[src/rtl/fetch_stage.sv]
// LC-3b instruction fetch stage.
// Owns the PC, runs the instruction-memory read handshake, and presents
// {instruction, pc, pc+2} to decode through a valid/stall register backed
// by a single-entry buffer. Redirects flush the stage and squash any
// fetch that is still outstanding.
module fetch_stage #(
    parameter logic [15:0] RESET_PC = 16'h0000
) (
    input  logic        clk,
    input  logic        reset,
    output logic        imem_read,
    output logic [15:0] imem_address,
    input  logic        imem_resp,
    input  logic [15:0] imem_rdata,
    input  logic        stall,
    input  logic        redirect,
    input  logic [15:0] redirect_target,
    output logic        if_valid,
    output logic [15:0] if_instruction,
    output logic [15:0] if_pc,
    output logic [15:0] if_pc_plus2
);

    typedef enum logic [1:0] {
        S_REQ   = 2'd0,
        S_DRAIN = 2'd1,
        S_HOLD  = 2'd2
    } state_t;

    state_t      state;
    logic [15:0] pc;
    logic [15:0] pend_target;
    logic [15:0] hold_instr;
    logic [15:0] hold_pc;

    logic        out_free;
    logic        out_consume;
    logic [15:0] tgt;
    logic [15:0] pc_next;

    // Handshake and helper signals derived from current state
    always_comb begin
        out_free     = !if_valid || !stall;
        out_consume  = if_valid && !stall;
        tgt          = redirect_target & 16'hFFFE;
        pc_next      = pc + 16'd2;
        imem_read    = ((state == S_REQ) || (state == S_DRAIN)) && !reset;
        // pc is not advanced while a squashed fetch drains, so it is the held address
        imem_address = pc;
    end

    // Fetch FSM, PC, pending redirect target, skid buffer and IF/ID register
    always_ff @(posedge clk) begin
        if (reset) begin
            state          <= S_REQ;
            pc             <= RESET_PC;
            pend_target    <= '0;
            hold_instr     <= '0;
            hold_pc        <= '0;
            if_valid       <= 1'b0;
            if_instruction <= '0;
            if_pc          <= '0;
            if_pc_plus2    <= '0;
        end else begin
            case (state)
                S_REQ: begin
                    if (redirect) begin
                        if_valid <= 1'b0;
                        if (imem_resp) begin
                            pc <= tgt;
                        end else begin
                            pend_target <= tgt;
                            state       <= S_DRAIN;
                        end
                    end else if (imem_resp) begin
                        pc <= pc_next;
                        if (out_free) begin
                            if_valid       <= 1'b1;
                            if_instruction <= imem_rdata;
                            if_pc          <= pc;
                            if_pc_plus2    <= pc_next;
                        end else begin
                            hold_instr <= imem_rdata;
                            hold_pc    <= pc;
                            state      <= S_HOLD;
                        end
                    end else if (out_consume) begin
                        if_valid <= 1'b0;
                    end
                end
                S_DRAIN: begin
                    // Output was flushed on entry; nothing is loaded while draining
                    if_valid <= 1'b0;
                    if (redirect) begin
                        pend_target <= tgt;
                    end
                    if (imem_resp) begin
                        pc    <= redirect ? tgt : pend_target;
                        state <= S_REQ;
                    end
                end
                S_HOLD: begin
                    if (redirect) begin
                        if_valid <= 1'b0;
                        pc       <= tgt;
                        state    <= S_REQ;
                    end else if (out_free) begin
                        if_valid       <= 1'b1;
                        if_instruction <= hold_instr;
                        if_pc          <= hold_pc;
                        if_pc_plus2    <= hold_pc + 16'd2;
                        state          <= S_REQ;
                    end
                end
                default: begin
                    state <= S_REQ;
                end
            endcase
        end
    end

endmodule

[config.mk]
export PLATFORM = asap7
export DESIGN_NAME = fetch_stage
export DESIGN_NICKNAME = d
export VERILOG_FILES = /design/src/rtl/fetch_stage.sv
export SDC_FILE = /design/constraint.sdc
export NUM_CORES = 1
export LEC_CHECK = 0
export BUFFER_PORTS_ARGS = -buffer_cell BUFx2_ASAP7_75t_R
export CAP_MARGIN = 20
export CORE_MARGIN = 1.2
export CORE_UTILIZATION = 30
export CORNER = WC
export CTS_CLUSTER_DIAMETER = 8
export DETAILED_ROUTE_END_ITERATION = 10
export PLACE_DENSITY = 0.63
export REMOVE_ABC_BUFFERS = 1
export SYNTH_ARGS = -nofsm -noshare
export SYNTH_HDL_FRONTEND = slang
export SYNTH_SLANG_ARGS = --single-unit
[constraint.sdc]
# times in ps, capacitances in fF
create_clock -name clk -period 444 [get_ports clk]
set_input_delay 44.4 -clock clk [delete_from_list [all_inputs] [get_ports clk]]
set_output_delay 44.4 -clock clk [all_outputs]
set_load 5 [all_outputs]
[After elaboration in Yosys (flattened, before gate mapping)]
Cells that the tools add are included.
Storage, ports and cells
  register bits: 115
  input bits: 37
  output and inout bits: 66
  word-level logic and storage cells: 88
Cells by class
  add/subtract/negate cells: 2
  equality and inequality tests: 16
  multiplexer cells: 42
  bitwise gates (word level): 2
  reductions and logical operators: 17
Operators by type and width (count)
  $mux 16: 23
  $pmux 16 s2: 4
  $pmux 16 s3: 1
  $add 16x2->16 const B: 2
  $ne 2x2->1 const B: 9
  $mux 2: 7
  $ne 3x3->1 const B: 4
  $reduce_and 4->1: 2
  $pmux 2 s3: 1
  $reduce_and 6->1: 1
  $mux 1: 5
  $reduce_and 5->1: 1
  $ne 4x4->1 const B: 1
  $reduce_bool 2->1: 2
  $logic_not 1->1: 3
  $pmux 1 s3: 1
  $reduce_and 3->1: 1
  $reduce_bool 3->1: 1
  $eq 2x1->1 const B: 1
  $eq 2x2->1 const B: 1
  $logic_and 1x1->1: 2
  $logic_not 2->1: 1
  $logic_or 1x1->1: 2
  $not 1->1: 2
  $reduce_and 2->1: 1

[Longest topological paths before layout]
Gate-level depths: netlist of the first run.
  word-level depth: 6
  gate-level depth with buffers: 9
  gate-level depth less buffers: 5

[Least setup slack after synthesis of the first run]
No wires, ideal clock.
  path type: register -> register
  start point: register pc[3] (netlist: imem_address[3])
  end point: register if_pc_plus2[15]
  setup time: 29.9 ps
  data arrival time: 420.7 ps
  required time: 414.1 ps
  setup slack: -6.6 ps
  cell stages (with the launch flop): 7
  path buffers: 1
  period minus slack after synthesis: 450.6 ps
  cells stage by stage: DFFHQNx1 > OR5x1 > BUFx6f > OR4x2 > OR3x1 > XNOR2x1 > AOI221x1
Between the ends
  longest elaborated chain between the ends: 5
Ends and longest elaborated chain
  start, declared: RTL line 31  | logic [15:0] pc;
  start signal, assigned: RTL line 70  | pc <= tgt;
  start signal, assigned: RTL line 76  | pc <= pc_next;
  start signal, assigned: RTL line 98  | pc <= redirect ? tgt : pend_target;
  $add 16x2->16: RTL line 46  | pc_next = pc + 16'd2;
  $mux 16: RTL line 77  | if (out_free) begin
  $mux 16: RTL line 75  | end else if (imem_resp) begin
  $mux 16: RTL line 67  | if (redirect) begin
  $pmux 16 s2: RTL line 65  | case (state)
  end signal, assigned: RTL line 81  | if_pc_plus2 <= pc_next;
  end signal, assigned: RTL line 111  | if_pc_plus2 <= hold_pc + 16'd2;
  end, declared: RTL line 21  | output logic [15:0] if_pc_plus2
Every way passes these cells. The select of a mux whose other input is x is not followed.
A chain may end at the register's enable or synchronous reset.

[Final worst setup path of the first run]
  start point: register pc[4] (netlist: imem_address[4])
  end point: register pc[11] (netlist: imem_address[11])
Between the ends
  longest elaborated chain between the ends: 4
Ends and longest elaborated chain (RTL line)
  $add 16x2->16: 46
  $mux 16: 75
  $mux 16: 67
  $pmux 16 s3: 65
Every way passes these cells. The select of a mux whose other input is x is not followed.

==> results of run 1 <==
stage by stage:
stage / worst slack [ps] / instances / hold slack (ps)
4_1_cts: 17.5 / 984 / 0.119
5_1_grt: 10.4 / 999 / 0.569
6_report: 16.1 / 999 / 5.52
2_1_floorplan: -359 / 620 / 35.7
3_5_place_dp: 17.5 / 906 / 84.8
3_3_place_gp: 19.8 / 906 / 85.3
worst reg2reg max path: cells and delay by family (launching register included):
kind / cells / stage delay (ps)
compound gates: 1 / 53
xor+xnor: 1 / 48
simple gates: 3 / 182
flops: 1 / 81
buf+inv: 1 / 41
path summary, 6_finish.rpt:
path,start,to,slack (ps)
hold reg to reg,if_pc[7],if_pc[7],85
setup reg to reg,imem_address[4],imem_address[11],16
hold / removal,imem_resp,state[0],6
setup / recovery,imem_address[4],imem_address[11],16
where the power goes:
part	switching [W]	internal (W)	total (W)	leakage, nW
combinational	0.0000651	0.0000533	0.000119	966
clock	0.0000944	0.000174	0.000268	99.5
sequential	0.00000875	0.000258	0.000267	305
flip-flops by register name (all words and copies together), names as in the netlist:
register	count
if_valid	1
pend_target	16
if_pc	16
hold_instr	16
hold_pc	16
state	2
imem_address	16
if_pc_plus2	15
if_instruction	16
cell families after synthesis:
| group | after synthesis |
|---|---|
| compound gates | 232 |
| buf+inv | 192 |
| simple gates | 174 |
| flops | 114 |
| xor+xnor | 18 |
per-layer routing:
layer  vias up  track usage [%]  routed length, um
M7           -                0                  0
M6           0                0                  0
M5           0             1.39                 52
M4          65             2.38                191
M3         317             12.5                976
M2        3763             15.2                879
M1        2736                -                  -
placed cells by master (no fill, tap or decap), drive strengths merged, types with 9 or more instances in the layout:
cell type / instances
NAND2: 96
OR4: 9
XNOR2: 16
AO21: 51
AND3: 13
AOI211: 36
OA21: 14
OA211: 100
OR3: 20
INV: 84
NOR2: 10
DFFHQN: 114
BUF: 249
AOI221: 9
AND2: 10
area by class of cell:
type                    instances  area, um2
fillers                      1495        192
multi-input cells             424       47.3
flip-flops and latches        114       33.2
repair buffers                221       17.1
clock buffers                  28       4.87
well taps                     128       3.73
inverters                      82       3.62
clock inverters                 2      0.146
==> impl_metrics.toml, run 1 <==
[die]
initial_core_util_pct = 30.6
die_area_um2 = 398
die_y_um = 19.9
coreArea_um2 = 302
fp-row-count = 64
ios = 103
fp.dieW_um = 19.9

[logic_synthesis]
synth_adder_area_share_pct = 0
syn_area_um2 = 92.4
yosys.area.top_type = "DFFHQNx1"
avgSynthCellArea_um2 = 0.127
ys_seq_elements = 114
async_reset_ff_share_pct = 0
yosys-top-cells-count = "114 x DFFHQNx1, 106 x BUFx2, 100 x OA211x2, 96 x NAND2x1, 81 x INVx1"
synth_area_leaders = "DFFHQNx1 36%, OA211x2 13%, NAND2x1 9.1%"
synth_cells = 730
synth_compound_area_share_pct = 30.9
yosysWarningCount = 1
ys_types = 36
synth-xor-area-share_pct = 3.14
ys_dominant_reg_cell = "DFFHQNx1"
ys_seq_area_share_pct = 36.0
synthSimpleGateAreaFrac_pct = 17.1
synth_comb_area_leader = "compound AO/OA/AOI/OAI gates"
synth_top_area_share_pct = 36.0
synth.most_common_cell = "DFFHQNx1"

[hold_path]
hp-class = "in2reg"
whs_path_depth = 4

[clock_network]
cts_setup_buffers = 0
cts_sinks = 114
clk_pin_slew_ps = 21
numCtsBuffers = 17
cts_resized = 0
htreeDepth = 4
ctsHoldBuffers = 48
cts_tree = "built"
cts_buffer_depth = 2
clock_latency_ps = 122
root_buffer = "BUFx4"

[cells_and_area]
layout-drive-gt1-share_pct = 47.1
diodes = 0
final_nets = 897
final_cell_area_um2 = 110
final_util_pct = 36.4
area_growth_pct = 19.2

[placed_design]
place.gp.congestion = 0.545
portBuffers = 101
postPlaceCellArea_um2 = 100
hpwl_um = 1520

[detailed_routing]
totalWireLength_um = 2100
vias = 6881
drc = 0
avgRoutedWirePerCell_um = 2.10
first_pass_iters = 4
ant_nets = 0
drt_iter0_drc = 143
viasPerCell = 6.89

[worst_setup_path]
path_cells = "OR5x1 -> BUFx6f -> OR4x2 -> XNOR2x2 -> OA211x2 -> NOR3x1"
max_stage_delay_ps = 91
crit_buf_inv = 1
critPathRequiredTime_ps = 542
start_kind = "flop"
r2r_cells = 6
worstPathMaxFanout = 7
critPathSlowestCell = "OR5x1"
crit_path_end_kind = "flop"
cp.depth = 6
arrival_ps = 526
crit_type = "reg2reg"
crit_family = "simple AND/OR/NAND/NOR gates"

[timing]
relSlewSlack_pct = 49.4
drv_slew = 0
fin_crit_sh_pct = 96.4
fmax_mhz = 2340
hold_viol_final = 0
fin_skew_ps = 7.31
finalCriticalPeriod_ps = 428
worst_pin_slew_ps = 162
finalSetupViolCount = 0
tns_ps = 0
rsz0062_at_grt = "false"

[power_and_ir_drop]
peakVddDrop_uv = 1950
power_density_mw_per_mm2 = 5950
leakagePower_nw = 1370
power.total_w = 0.000654

[grt]
grt_pass1_vias = 6274
grt_max_degree = 55
globalRouteTotalUtil_pct = 6.46
grt_pass1_wl_um = 3250
grt_remaining_overflow = 0

[outcome]
status = "complete, no violations"

[flow_run]
cap_violations = 0
Power figures use the tool's default switching activity.
==> run 2, diff against run 1 <==
- GPL_ROUTABILITY_DRIVEN: default -> 0
- PLACE_DENSITY: 0.63 -> 0.61
- SKIP_LAST_GASP: default -> 1
- clock period: 444 -> 500 ps (I/O delays scaled with it)
==> impl_metrics.toml, run 2 (synthesis gave the netlist of run 1 again) <==
[outcome]
status = "complete, no violations"

[detailed_routing]
maxUsedRoutingLayer = "M5"
viasPerCell = 6.94
wl_m3_um = 946
first_pass_iters = 4
vias = 6644
wl_m4_um = 184
drc = 0
m2Wirelength_um = 856
drt_iter0_drc = 131
avgRoutedWirePerCell_um = 2.15
ant_nets = 0
totalWireLength_um = 2060

[clock_network]
cts_tree = "built"
root_buffer = "BUFx4"
ctsHoldBuffers = 33
htreeDepth = 4
cts_resized = 0
clk_pin_slew_ps = 22
numCtsBuffers = 17
cts_setup_buffers = 0
cts_sinks = 114
cts_buffer_depth = 2
clock_latency_ps = 122

[placed_design]
portBuffers = 101
preCtsSetupSlack_ps = 38.5
hpwl_um = 1480
dpl.cell_count = 889
postPlaceCellArea_um2 = 98.8

[timing]
worst_pin_slew_ps = 212
whs_ps = 7.65
finalCriticalPeriod_ps = 475
finalSetupViolCount = 0
hold_viol_final = 0
worst_slack_ps = 24.7
tns_ps = 0
rsz0062_at_grt = "false"
drv_slew = 0
fin_skew_ps = 7.89
fmax_mhz = 2100
fin_crit_sh_pct = 95.1
relSlewSlack_pct = 33.7

[power_and_ir_drop]
combPwrFrac_pct = 16.5
peakVddDrop_uv = 2470
seq_power_share_pct = 38.4
power.internal_w = 0.000461
switching_power_w = 0.000155
swShare_pct = 25.1
pwr-share-clk_pct = 45.1
leakagePower_nw = 1330
power_density_mw_per_mm2 = 5740

[cells_and_area]
nFillCells = 1447
final_nets = 855
layout_common_cells = "168 x BUFx2, 114 x DFFHQNx1, 100 x OA211x2"
area_growth_pct = 16.4
layout-drive-gt1-share_pct = 44.5
instances_no_fill = 958
final_cell_area_um2 = 108
layout_commonest_cell = "BUFx2"
diodes = 0

[flow_run]
cap_violations = 0

[grt]
grt_pass1_vias = 6053
globalRouteTotalUtil_pct = 6.31
grt_remaining_overflow = 0
grt_pass1_wl_um = 3180
grt_max_degree = 60

[worst_setup_path]
start_kind = "flop"
critPathRequiredTime_ps = 591
worstPathMaxFanout = 32
ff2ff_setup_slack_ps = 25
arrival_ps = 567
crit_path_end_kind = "flop"
crit_type = "reg2reg"

[die]
ios = 103
initial_core_util_pct = 30.6
die_area_um2 = 398
coreArea_um2 = 302
fp.dieW_um = 19.9
die_y_um = 19.9
fp-row-count = 64

[hold_path]
hp-class = "in2reg"
-- run 2: critical path: stages, from the launching register on --
cell and delay, ps:
DFFHQNx1 126, BUFx2 83, NAND2x1 36, BUFx6f 52, OR3x1 57, OA211x2 56
AOI211x1 22
-- run 2: area by class of cell --
type | instances | area, um2 | share of cell area [%]
multi-input cells | 424 | 47.3 | 44.0
flip-flops and latches | 114 | 33.2 | 30.9
repair buffers | 179 | 13.7 | 12.7
clock buffers | 27 | 5.67 | 5.27
well taps | 128 | 3.73 | 3.47
inverters | 82 | 3.62 | 3.36
clock inverters | 4 | 0.292 | 0.271
-- run 2: worst paths after layout --
check / from / to / cells past startpoint
max: state[0] / if_pc_plus2[6] / 6
min: redirect_target[3] / pend_target[3] / 3
max reg2reg: state[0] / if_pc_plus2[6] / 6
min reg2reg: if_instruction[8] / if_instruction[8] / 1
-- run 2: power groups by stage --
stage | registers (W) | logic (W) | clock network, W
floorplan | 0.000245 | 0.0000665 | 0
CTS | 0.000237 | 0.000103 | 0.000281
global placement | 0.000243 | 0.0000984 | 0
global route | 0.000238 | 0.000107 | 0.000289
detailed placement | 0.000243 | 0.0000986 | 0
finish | 0.000237 | 0.000102 | 0.000278
-- run 2: layer usage --
layer / global-route usage (%) / vias to the layer above
M3: 11.9 / 317
M5: 1.75 / 0
M1: - / 2653
M4: 2.38 / 78
M2: 14.8 / 3596
M6: 0 / 0
M7: 0 / -
-- run 2: metrics by stage --
| step | total power [W] | utilization [%] |
|---|---|---|
| floorplan | 0.000311 | - |
| CTS | 0.000621 | 35.5 |
| global route | 0.000633 | 35.6 |
| detailed placement | 0.000342 | 32.7 |
| finish | 0.000617 | 35.6 |
| global placement | 0.000342 | 32.7 |
